`config.mk`:
```
export PLATFORM = ihp-sg13g2
export DESIGN_NAME = rw_arbiter
export DESIGN_NICKNAME = d
export VERILOG_FILES = /design/src/rtl/rw_arbiter_pkg.sv /design/src/rtl/rr_pick.sv /design/src/rtl/rw_arbiter.sv
export SDC_FILE = /design/constraint.sdc
export NUM_CORES = 1
export LEC_CHECK = 0
export BUFFER_PORTS_ARGS = -buffer_cell sg13g2_buf_2
export CAP_MARGIN = 20
export CORE_MARGIN = 18
export CORE_UTILIZATION = 43
export CTS_CLUSTER_SIZE = 7
export DETAILED_ROUTE_END_ITERATION = 10
export PLACE_DENSITY = 0.88
export RECOVER_POWER = 50
export SLEW_MARGIN = 0
export SYNTH_ARGS = -nofsm -noshare
export SYNTH_HDL_FRONTEND = slang
export SYNTH_SLANG_ARGS = --single-unit
export TNS_END_PERCENT = 1
```
`constraint.sdc`:
```
create_clock -name clock -period 4.4 [get_ports clock]
set_input_delay 0.44 -clock clock [delete_from_list [all_inputs] [get_ports clock]]
set_output_delay 0.44 -clock clock [all_outputs]
set_load 0.01 [all_outputs]
```
`src/rtl/rw_arbiter_pkg.sv`:
```
// Shared types and constants for the N-channel read/write arbiter.
package rw_arbiter_pkg;

  typedef enum logic [1:0] {
    StIdle,
    StBusy,
    StResp
  } state_e;

  localparam logic [1:0] SizeByte   = 2'b00;
  localparam logic [1:0] SizeHalf   = 2'b01;
  localparam logic [1:0] SizeWord   = 2'b10;
  localparam logic [1:0] SizeDouble = 2'b11;

  localparam int unsigned IdWDefault = 4;

endpackage

```
`src/rtl/rr_pick.sv`:
```
// Combinational find-first-set starting at ptr, wrapping around; returns one-hot grant and index.
module rr_pick #(
  parameter int unsigned N  = 3,
  parameter int unsigned PW = 2
) (
  input  logic [N-1:0]  req,
  input  logic [PW-1:0] ptr,
  output logic [N-1:0]  gnt,
  output logic [PW-1:0] idx,
  output logic          any
);

  logic [N-1:0] rot;

  always_comb begin
    int unsigned k;
    // Rotate so that bit 0 is the channel at ptr.
    rot = N'({req, req} >> ptr);
    idx = '0;
    any = 1'b0;
    k   = 0;
    for (int unsigned j = 0; j < N; j++) begin
      if (!any && rot[j]) begin
        any = 1'b1;
        k   = 32'(ptr) + j;
        idx = PW'((k >= N) ? k - N : k);
      end
    end
  end

  assign gnt = any ? (N'(1) << idx) : '0;

endmodule

```
`src/rtl/rw_arbiter.sv`:
```
// Merges NUM_CH memory requesters onto one bridge port, one transaction at a time,
// with fixed-priority or round-robin arbitration and response-ID checking.
module rw_arbiter
  import rw_arbiter_pkg::*;
#(
  parameter int unsigned NUM_CH  = 3,
  parameter int unsigned ADDR_W  = 64,
  parameter int unsigned DATA_W  = 64,
  parameter int unsigned RR_MODE = 1,
  parameter int unsigned ID_W    = IdWDefault
) (
  input  logic                       clock,
  input  logic                       reset,
  input  logic [NUM_CH-1:0]          ch_valid_i,
  input  logic [NUM_CH-1:0]          ch_we_i,
  input  logic [NUM_CH*ADDR_W-1:0]   ch_addr_i,
  input  logic [NUM_CH*DATA_W-1:0]   ch_wdata_i,
  input  logic [NUM_CH*DATA_W/8-1:0] ch_mask_i,
  input  logic [NUM_CH*2-1:0]        ch_size_i,
  output logic [NUM_CH-1:0]          ch_done_o,
  output logic [NUM_CH-1:0]          ch_err_o,
  output logic [DATA_W-1:0]          ch_rdata_o,
  output logic                       rw_valid_o,
  input  logic                       rw_ready_i,
  output logic                       rw_req_o,
  output logic [ADDR_W-1:0]          rw_addr_o,
  output logic [DATA_W-1:0]          data_write_o,
  output logic [DATA_W/8-1:0]        w_mask_o,
  output logic [1:0]                 rw_size_o,
  output logic [ID_W-1:0]            rw_id_o,
  input  logic [ID_W-1:0]            rw_id_i,
  input  logic [DATA_W-1:0]          data_read_i
);

  localparam int unsigned PW = $clog2(NUM_CH);
  localparam int unsigned MW = DATA_W / 8;

  state_e            state_q;
  logic [PW-1:0]     g_q, ptr_q;
  logic [NUM_CH-1:0] gnt_q;

  logic [PW-1:0]     pick_ptr, pick_idx;
  logic [NUM_CH-1:0] pick_gnt;
  logic              pick_any;

  // Fixed-priority mode always searches from channel 0.
  assign pick_ptr = (RR_MODE != 0) ? ptr_q : '0;

  rr_pick #(
    .N  (NUM_CH),
    .PW (PW)
  ) u_pick (
    .req (ch_valid_i),
    .ptr (pick_ptr),
    .gnt (pick_gnt),
    .idx (pick_idx),
    .any (pick_any)
  );

  always_ff @(posedge clock or posedge reset) begin
    if (reset) begin
      state_q      <= StIdle;
      g_q          <= '0;
      gnt_q        <= '0;
      ptr_q        <= '0;
      ch_done_o    <= '0;
      ch_err_o     <= '0;
      ch_rdata_o   <= '0;
      rw_valid_o   <= 1'b0;
      rw_req_o     <= 1'b0;
      rw_addr_o    <= '0;
      data_write_o <= '0;
      w_mask_o     <= '0;
      rw_size_o    <= '0;
      rw_id_o      <= '0;
    end else begin
      ch_done_o <= '0;
      ch_err_o  <= '0;
      unique case (state_q)
        StIdle: begin
          if (pick_any) begin
            g_q          <= pick_idx;
            gnt_q        <= pick_gnt;
            rw_id_o      <= ID_W'(pick_idx);
            rw_req_o     <= ch_we_i[pick_idx];
            rw_addr_o    <= ch_addr_i[pick_idx*ADDR_W +: ADDR_W];
            data_write_o <= ch_wdata_i[pick_idx*DATA_W +: DATA_W];
            w_mask_o     <= ch_mask_i[pick_idx*MW +: MW];
            rw_size_o    <= ch_size_i[pick_idx*2 +: 2];
            rw_valid_o   <= 1'b1;
            if (RR_MODE != 0) begin
              ptr_q <= (pick_idx == PW'(NUM_CH - 1)) ? '0 : pick_idx + PW'(1);
            end
            state_q <= StBusy;
          end
        end
        StBusy: begin
          if (rw_ready_i) begin
            rw_valid_o <= 1'b0;
            ch_rdata_o <= data_read_i;
            ch_done_o  <= gnt_q;
            ch_err_o   <= (rw_id_i != ID_W'(g_q)) ? gnt_q : '0;
            state_q    <= StResp;
          end
        end
        StResp:  state_q <= StIdle;
        default: state_q <= StIdle;
      endcase
    end
  end

endmodule

```
==> flow_summary.json, run 1 <==
{
  "status": "complete, no violations",
  "fin_crit_ns": 2.18,
  "clk_pin_slew_ns": 0.03,
  "fin_crit_sh_pct": 49.6,
  "synth_top_cell_area_share_pct": 48.2,
  "postCtsHoldBufs": 0,
  "grt_overflow": 0,
  "ir_worst_vdd_mv": 5.88,
  "clock.fmax_mhz": 459,
  "place_area_um2": 28000,
  "report.final.slew_viol_count": 0,
  "hp-start": "state_q[1]",
  "cellInternalPower_mw": 5.99,
  "clk_latency_ns": 0.29,
  "grt.total_usage_pct": 14.2,
  "power_frac_seq_pct": 49.9,
  "worstPathArrival_ns": 2.32,
  "leakage_nw": 1530,
  "cts_made_buffers": 40,
  "synth-xor-area-share_pct": 0.133,
  "hpwl_um": 63600,
  "initial_core_util_pct": 43.5,
  "min_to": "state_q[0]",
  "r2r-end": "data_write_o[30]",
  "hold_viol_final": 0,
  "diodes": 0,
  "routedWlPerCell_um": 36.8,
  "cts_tree": "done",
  "worstRegToRegCells": 9,
  "avgSynthCellArea_um2": 17.1,
  "numClockSinks": 215,
  "io_pins": 705,
  "holdCritPathClass": "flip-flop to flip-flop",
  "yosysSeqAreaShare_pct": 48.2,
  "dr.pass1.iters": 5,
  "tap_cells": 0,
  "grt_pass1_vias": 13800,
  "rsz0062_at_grt": "no",
  "wirelength_um": 77600,
  "synth_cell_types": 27,
  "yosysTopAreaCell": "dfrbpq_1",
  "vias": 13300,
  "worst_slew_pin_slew_ns": 0.333,
  "synth_comb_area_leader": "compound AO/OA/AOI/OAI gates",
  "setup_tns_ns": 0,
  "dieArea_um2": 68300,
  "nNetsFinal": 2598,
  "powerDensity_nw_per_um2": 285,
  "crit_fanout": 8,
  "synth-compound-area-share_pct": 23.5,
  "timing.rr.start": "gnt_q[1]",
  "area_growth_pct": 34.2,
  "netlist_area_um2": 21800,
  "yosys_warnings": 1,
  "nFillCells": 2607,
  "place_congestion": 0.635,
  "critPathCaptureType": "flip-flop",
  "clock_path_buffers": 3,
  "setup_viol": 0,
  "p_switching_mw": 2.35,
  "vias_per_cell": 6.33,
  "final_area_um2": 29300,
  "start_kind": "primary input",
  "post-cts-setup-buffers": 0,
  "clkPwrFrac_pct": 22.1,
  "drc": 0,
  "fin_skew_ns": 0.00827,
  "grt_max_degree": 9,
  "synth_mux_area_share_pct": 5.40,
  "die_width_um": 261,
  "reg2reg_slack_ns": 2.29,
  "relSlewSlack_pct": 86.7,
  "core_um2": 50200,
  "rows": 59,
  "power_frac_comb_pct": 28.1,
  "fanout_violations": 0,
  "postRouteAntennaNets": 0,
  "cts-root-buf": "buf_8",
  "dr.first_iter.drc_count": 997,
  "synth_simple_gate_area_share_pct": 11.4,
  "drive_above_1_share_pct": 25.2,
  "antenna_found_initial": 0,
  "syn_inst": 1281,
  "max_cap_viol_count": 0,
  "required_ns": 4.54,
  "hold_depth": 1,
  "grt_pass1_wl_um": 110000,
  "finalPower_mw": 8.35,
  "cts-resized-gates": 0,
  "ys_seq_elements": 215,
  "fp.dieH_um": 261,
  "htreeDepth": 3,
  "io_buffers": 702,
  "critPathKind": "primary input to flip-flop",
  "yosys-top-cells-area": "dfrbpq_1, a221oi_1, a21o_1",
  "switching_share_pct": 28.2
}
power by group through the flow:
stage,clock [mW],combinational [mW],sequential (mW)
after floorplan,0,1.19,4.27
after global placement,0,2.39,4.14
after detailed placement,0,2.46,4.16
after CTS,1.84,2.49,4.17
after global routing,1.91,2.53,4.22
final,1.84,2.34,4.17
stage by stage:
stage	utilization [%]	worst slack, ns	hold slack [ns]	instances
after detailed placement	55.8	2.02	0.266	2065
final	58.4	2.22	0.269	2107
after CTS	59.2	2.31	0.267	2107
after floorplan	-	0.111	0.243	1282
after global routing	58.4	2.09	0.281	2107
after global placement	55.8	2.12	0.260	2065
how the worst max path moves through the flow:
stage,start,to,slack (ns),depth (start not counted)
detailed placement,ch_valid_i[1],rw_addr_o[23],2.02,12
finish,ch_valid_i[1],data_write_o[46],2.22,12
CTS,gnt_q[1],data_write_o[30],2.31,9
global route,ch_valid_i[1],rw_addr_o[23],2.09,12
floorplan,reset,ch_done_o[0],0.11,1
global placement,ch_valid_i[1],rw_addr_o[28],2.12,12
area by class of cell:
class	count	area, um2	share of cell area [%]
flip-flops and latches	215	10500	35.9
multi-input cells	794	8820	30.1
repair buffers	908	7480	25.5
clock buffers	41	1660	5.68
inverters	146	795	2.71
tie cells	2	14.5	0.0495
clock inverters	1	7.26	0.0248
sequential cells by signal, indices dropped and copies added, names as in the netlist:
signal        cells
ch_rdata_o       64
data_write_o     64
rw_req_o          1
state_q           2
ch_err_o          3
pick_ptr          1
w_mask_o          8
rw_size_o         2
rw_valid_o        1
ch_done_o         3
gnt_q             2
rw_addr_o        64
kinds of logic (layout without fill, tap and decap cells):
group                  after synthesis  in the layout
AND/OR/NAND/NOR                    302            302
XOR/XNOR                             2              2
buffers and inverters              271           1096
AO/OA/AOI/OAI                      425            425
flip-flops                         215            215
multiplexers                        65             65
other                                1              2
per-layer routing:
| metal | track usage [%] | wire length [um] | up-vias |
|---|---|---|---|
| Metal5 | 0 | 28 | - |
| Metal4 | 0.948 | 4180 | 6 |
| Metal3 | 24.4 | 37800 | 639 |
| Metal2 | 32.3 | 35600 | 6442 |
| Metal1 | - | - | 6254 |
synthesized netlist by cell type:
| cell | n |
|---|---|
| xnor2_1 | 1 |
| and2_1 | 6 |
| o21ai_1 | 1 |
| a221oi_1 | 140 |
| nand3b_1 | 1 |
| mux2_1 | 65 |
| buf_16 | 11 |
| buf_4 | 12 |
| inv_1 | 146 |
| nand2b_2 | 1 |
| nor2_1 | 144 |
| nor2b_1 | 1 |
| xor2_1 | 1 |
| a21oi_1 | 141 |
| a22oi_1 | 2 |
| buf_8 | 10 |
| nor3_1 | 1 |
| buf_1 | 34 |
| buf_2 | 58 |
| tielo | 1 |
| nand2b_1 | 140 |
| or3_1 | 1 |
| nand2_1 | 4 |
| or2_1 | 1 |
| dfrbpq_1 | 215 |
| a21o_1 | 141 |
| nand3_1 | 2 |
worst max-delay path: stages:
cell	delay [ns]
buf_1	0.13
buf_1	0.18
buf_1	0.17
buf_1	0.14
buf_1	0.17
buf_1	0.20
buf_1	0.15
buf_1	0.17
buf_1	0.19
a21o_1	0.15
a21oi_1	0.06
a221oi_1	0.14
cells in the final DEF, fill, tap and decap left out, drive strengths merged:
master  Yosys  layout
a22oi       2       2
nand2       4       4
or2         1       1
a21o      141     141
nand3       2       2
buf       125     949
nor2      144     144
a21oi     141     141
tielo       1       2
xor2        1       1
dfrbpq    215     215
nand2b    141     141
inv       146     147
nor2b       1       1
o21ai       1       1
a221oi    140     140
nand3b      1       1
and2        6       6
nor3        1       1
or3         1       1
xnor2       1       1
mux2       65      65
Note: power is estimated with default switching activity, not from simulation.
==> inputs of run 2 (changes only) <==
CORE_UTILIZATION = 48   (was 43)
PLACE_DENSITY = 0.92   (was 0.88)
clock period = 2.2 ns   (was 4.4 ns; I/O delays follow)
==> run 2 against run 1 <==
Clock power rose by 100%. Utilization grew 7.7 points. Routed wire length increased by 7.5%. Critical path depth fell by 6. Worst hold slack worse by 0.16 ns. Largest cell class unchanged. Largest power group unchanged.
==> flow_summary.json, run 2 (synthesized netlist as in run 1, its figures left out) <==
{
  "hold_depth": 3,
  "switching_share_pct": 28.8,
  "final_cell_mix": "buf_2, buf_1, dfrbpq_1",
  "wl_metal3_um": 37900,
  "wirelength_um": 83400,
  "grt_max_degree": 9,
  "reg2reg_slack_ns": 0.54,
  "final_area_um2": 29700,
  "io_buffers": 702,
  "routedWlPerCell_um": 39.0,
  "critPathCaptureType": "flip-flop",
  "path_depth": 6,
  "dpl.cell_count": 2097,
  "powerDensity_nw_per_um2": 573,
  "tap_cells": 0,
  "vias_per_cell": 6.68,
  "cellInternalPower_mw": 12.1,
  "crit_family": "buffers and inverters",
  "post-cts-setup-buffers": 0,
  "die_width_um": 249,
  "fp.dieH_um": 249,
  "timing.rr.start": "state_q[1]",
  "cts_made_buffers": 40,
  "vias": 14300,
  "required_ns": 2.36,
  "finalPower_mw": 17.0,
  "fin_skew_ns": 0.00810,
  "antenna_found_initial": 0,
  "cts-root-buf": "buf_8",
  "postRouteAntennaNets": 0,
  "grt_pass1_vias": 13800,
  "nNetsFinal": 2630,
  "report.final.slew_viol_count": 0,
  "critPathKind": "flip-flop to flip-flop",
  "leakage_nw": 1210,
  "cts-resized-gates": 0,
  "rows": 56,
  "cp_slowest_stage_delay_ns": 0.32,
  "setup_slack_ns": 0.541,
  "diodes": 0,
  "setup_tns_ns": 0,
  "dr.pass1.iters": 5,
  "fin_crit_ns": 1.66,
  "crit_slowest_cell": "buf_1",
  "hpwl_um": 66000,
  "hold-worst-slack_ns": 0.109,
  "fanout_violations": 0,
  "clkPwrFrac_pct": 21.8,
  "fin_crit_sh_pct": 75.4,
  "worst_slew_pin_slew_ns": 0.414,
  "relSlewSlack_pct": 83.5,
  "setup_viol": 0,
  "numClockSinks": 215,
  "utilization_pct": 66.1,
  "place_area_um2": 28400,
  "io_pins": 705,
  "post-place-ws_ns": 0.524,
  "core_um2": 45000,
  "p_switching_mw": 4.91,
  "postCtsHoldBufs": 0,
  "drc": 0,
  "ir_worst_vdd_mv": 7.79,
  "place_congestion": 0.662,
  "wl_metal2_um": 37500,
  "grt_overflow": 0,
  "power_frac_comb_pct": 29.2,
  "final_common_cell": "buf_2",
  "holdCritPathClass": "primary input to flip-flop",
  "dr.first_iter.drc_count": 1718,
  "power_frac_seq_pct": 49.0,
  "dieArea_um2": 62200,
  "crit_start": "state_q[1]",
  "clock_path_buffers": 3,
  "initial_core_util_pct": 48.5,
  "final_cell_count_no_fill": 2139,
  "area_growth_pct": 36.1,
  "worstRegToRegCells": 6,
  "worstPathArrival_ns": 1.82,
  "grt.total_usage_pct": 16.8,
  "crit_fanout": 8,
  "clk_pin_slew_ns": 0.03,
  "status": "complete, no violations",
  "hold_viol_final": 0,
  "path_cells": "inv_1 -> nand3_1 -> inv_1 -> buf_1 -> buf_1 -> mux2_1",
  "htreeDepth": 3,
  "hp-start": "ch_wdata_i[136]",
  "start_kind": "flip-flop",
  "worstPathBufferInverterCount": 4,
  "metal4_length_um": 7750,
  "drive_above_1_share_pct": 27.7,
  "clock.fmax_mhz": 603,
  "rsz0062_at_grt": "no",
  "clk_latency_ns": 0.28,
  "largest_registers": "ch_rdata_o: 64 flops, data_write_o: 64 flops, rw_addr_o: 64 flops",
  "grt_pass1_wl_um": 116000,
  "cts_tree": "done",
  "max_cap_viol_count": 0
}
-- run 2: cell count changes in the layout (fill, tap and decap cells not counted), sizes merged --
| cell | previous run | this run |
|---|---|---|
| buf | 949 | 981 |
-- run 2: cell type report --
| type | instances | area, um2 |
|---|---|---|
| repair buffers | 940 | 7890 |
| multi-input cells | 794 | 8830 |
| clock buffers | 41 | 1660 |
| tie cells | 2 | 14.5 |
| fillers | 2070 | 15300 |
| inverters | 146 | 795 |
| clock inverters | 1 | 7.26 |
| flip-flops and latches | 215 | 10500 |
-- run 2: final timing paths --
kind | to
max | ch_rdata_o[39]
min | data_write_o[8]
max reg2reg | ch_rdata_o[39]
min reg2reg | state_q[0]
max in group asynchronous | rw_addr_o[1]
min in group asynchronous | ch_rdata_o[54]
-- run 2: tightest hold or removal path, delay by kind of cell --
kind                   cells  cell delay (ns)
AO/OA/AOI/OAI              1             0.05
buffers and inverters      2             0.09
-- run 2: power by group through the flow --
stage / registers (mW) / logic (mW) / clock network [mW]
finish: 8.36 / 4.98 / 3.71
global route: 8.45 / 5.35 / 3.83
CTS: 8.34 / 5.20 / 3.69
detailed placement: 8.32 / 5.09 / 0
global placement: 8.24 / 4.86 / 0
floorplan: 8.48 / 2.38 / 0
-- run 2: layer usage --
layer | track usage [%] | part of all wire [%] | vias up
Metal4 | 2.23 | 9.3 | 42
Metal2 | 39.8 | 45 | 6838
Metal3 | 26.7 | 45 | 1098
Metal1 | - | - | 6321
Metal5 | 0.0391 | 0.37 | -
==> inputs of run 3 (changes only) <==
ABC_AREA = 1   (was default)
PLACE_DENSITY = 0.91   (was 0.92)
clock period = 1.6 ns   (was 2.2 ns; I/O delays follow)
==> run 3 against run 2 <==
Register-to-register slack got worse by 0.49 ns. Synthesized area increased by 4.9%. Critical path depth increased by 8. Sequential power increased by 47%. Sequential share of layout area decreased by 2.5 points. Critical path type unchanged. Critical endpoint is now rw_addr_o[33]. Largest cell class unchanged.
==> flow_summary.json, run 3 <==
{
  "yosys_warnings": 1,
  "synth_top_cell_area_share_pct": 46.0,
  "nNetsFinal": 2932,
  "synth-main-ff-cell": "dfrbpq_1",
  "place_congestion": 0.639,
  "place_area_um2": 30100,
  "report.final.slew_viol_count": 0,
  "ir_worst_vdd_mv": 11.9,
  "setup_viol": 0,
  "dr.first_iter.drc_count": 1344,
  "cts_tree": "done",
  "powerDensity_nw_per_um2": 974,
  "final_cell_mix": "buf_2, nand2_1, nand3_1",
  "final_cell_count_no_fill": 2441,
  "hpwl_um": 65100,
  "avgSynthCellArea_um2": 14.6,
  "crit_fanout": 8,
  "rsz0062_at_grt": "yes",
  "postRouteAntennaNets": 0,
  "dpl.cell_count": 2393,
  "final_common_cell": "buf_2",
  "rows": 57,
  "hold_depth": 2,
  "largest_registers": "ch_rdata_o: 64 flops, data_write_o: 64 flops, rw_addr_o: 64 flops",
  "drive_above_1_share_pct": 32.5,
  "yosysSeqAreaShare_pct": 46.0,
  "hold-worst-slack_ns": 0.0713,
  "grt_max_degree": 9,
  "io_pins": 705,
  "wirelength_um": 82300,
  "status": "complete, no violations",
  "clk_pin_slew_ns": 0.03,
  "wl_metal2_um": 39200,
  "tap_cells": 0,
  "drc": 0,
  "multi_input_area_um2": 10100,
  "cts_made_buffers": 40,
  "setup_tns_ns": 0,
  "max_cap_viol_count": 0,
  "ys_seq_elements": 215,
  "area_growth_pct": 39.8,
  "clk_latency_ns": 0.29,
  "routedWlPerCell_um": 33.7,
  "dr.pass1.iters": 5,
  "fanout_violations": 0,
  "core_um2": 47000,
  "numClockSinks": 215,
  "clock.fmax_mhz": 645,
  "synth_cell_types": 25,
  "setup_slack_ns": 0.0496,
  "holdCritPathClass": "primary input to flip-flop",
  "grt_pass1_wl_um": 116000,
  "nFillCells": 2136,
  "metal4_length_um": 7120,
  "fin_crit_sh_pct": 96.9,
  "grt.total_usage_pct": 15.9,
  "fin_skew_ns": 0.00802,
  "dieArea_um2": 64800,
  "fp.dieH_um": 255,
  "wl_metal3_um": 35900,
  "htreeDepth": 3,
  "worstPathArrival_ns": 1.72,
  "cts-root-buf": "buf_8",
  "start_kind": "flip-flop",
  "grt_overflow": 0,
  "yosys-top-cells-count": "nand2_1, nand3_1, nor2b_1",
  "clock_path_buffers": 3,
  "netlist_area_um2": 22900,
  "fin_crit_ns": 1.55,
  "initial_core_util_pct": 48.8,
  "final_area_um2": 32000,
  "hold_viol_final": 0,
  "synth_most_common_cell": "nand2_1",
  "yosys-top-cells-area": "dfrbpq_1, nand3_1, nor2b_1",
  "grt_pass1_vias": 14200,
  "io_buffers": 702,
  "critPathKind": "flip-flop to flip-flop",
  "seq_area_um2": 10500,
  "postCtsHoldBufs": 0,
  "antenna_found_initial": 0,
  "critPathCaptureType": "flip-flop",
  "vias_per_cell": 5.99,
  "relSlewSlack_pct": 87.5,
  "leakage_nw": 1230,
  "yosysTopAreaCell": "dfrbpq_1",
  "post-place-ws_ns": -0.181,
  "vias": 14600,
  "diodes": 0,
  "worstRegToRegCells": 14,
  "die_width_um": 255,
  "required_ns": 1.77,
  "worst_slew_pin_slew_ns": 0.313,
  "syn_inst": 1571
}
run 3: cell types whose count changed after synthesis, moves of 26 or more:
cell      change
nor2b_1     +283
a21o_1      -140
nor2_1      -133
a21oi_1     -141
nand2_1     +292
buf_8        +26
a221oi_1    -140
nand3_1     +283
run 3: final cells by class:
cell class	instances	area share (%)
Sequential cell	215	32.9
Multi-Input combinational cell	1097	31.4
Timing Repair Buffer	935	27.8
Clock buffer	41	5.19
Inverter	150	2.59
Tie cell	2	0.0453
Clock inverter	1	0.0227
run 3: final timing paths:
path                            startpoint  slack, ns               end
max                            pick_ptr[0]       0.05     rw_addr_o[33]
min                        data_read_i[62]       0.07    ch_rdata_o[62]
max reg2reg                    pick_ptr[0]       0.05     rw_addr_o[33]
min reg2reg                 ch_rdata_o[62]       0.32    ch_rdata_o[62]
max in group asynchronous            reset       0.45          gnt_q[2]
min in group asynchronous            reset       0.35  data_write_o[57]
run 3: worst max-delay path, cell delays in order (launching register included):
cell and delay, ns:
dfrbpq_2 0.22, buf_1 0.09, nand2_1 0.06, and2_1 0.10
nand2_2 0.04, nor2b_2 0.03, buf_2 0.08, a21oi_2 0.13
inv_4 0.05, nor2_2 0.09, buf_8 0.12, buf_8 0.09
buf_2 0.12, nand3_1 0.14, nand2_1 0.05
run 3: cells by family after synthesis:
| logic type | Yosys count | share of synthesized area (%) |
|---|---|---|
| AOI/OAI and AO/OA | 6 | 0.277 |
| buffers and inverters | 258 | 10.4 |
| and+or+nand+nor | 1027 | 38.3 |
| DFF | 215 | 46.0 |
| muxes | 64 | 5.07 |
| other | 1 | 0.0317 |
run 3: metrics by stage:
| stage | utilization (%) | power, mW |
|---|---|---|
| 2_1_floorplan | - | 20.0 |
| 3_3_place_gp | 64.0 | 24.6 |
| 3_5_place_dp | 64.0 | 25.2 |
| 4_1_cts | 67.7 | 30.6 |
| 5_1_grt | 68.2 | 32.6 |
| 6_report | 68.2 | 31.2 |
run 3: power breakdown:
group	switching (mW)	total [mW]	internal (mW)
sequential	1.08	12.3	11.2
combinational	7.25	13.9	6.60
clock	1.77	5.09	3.32
run 3: timing repair:
item | in CTS | in global routing
setup buffers | 1 | 6
pin swaps | 1 | 14
setup endpoints to repair | 69 | 135
endpoints found under the hold margin | 0 | 0
gates resized for setup | 8 | 92
run 3: metal layers:
layer | vias to the layer above | track usage (%) | part of all wire, %
Metal2 | 6877 | 39.4 | 48
Metal4 | 19 | 1.51 | 8.6
Metal1 | 6806 | - | -
Metal3 | 929 | 24.4 | 44
Metal5 | - | 0 | 0.17
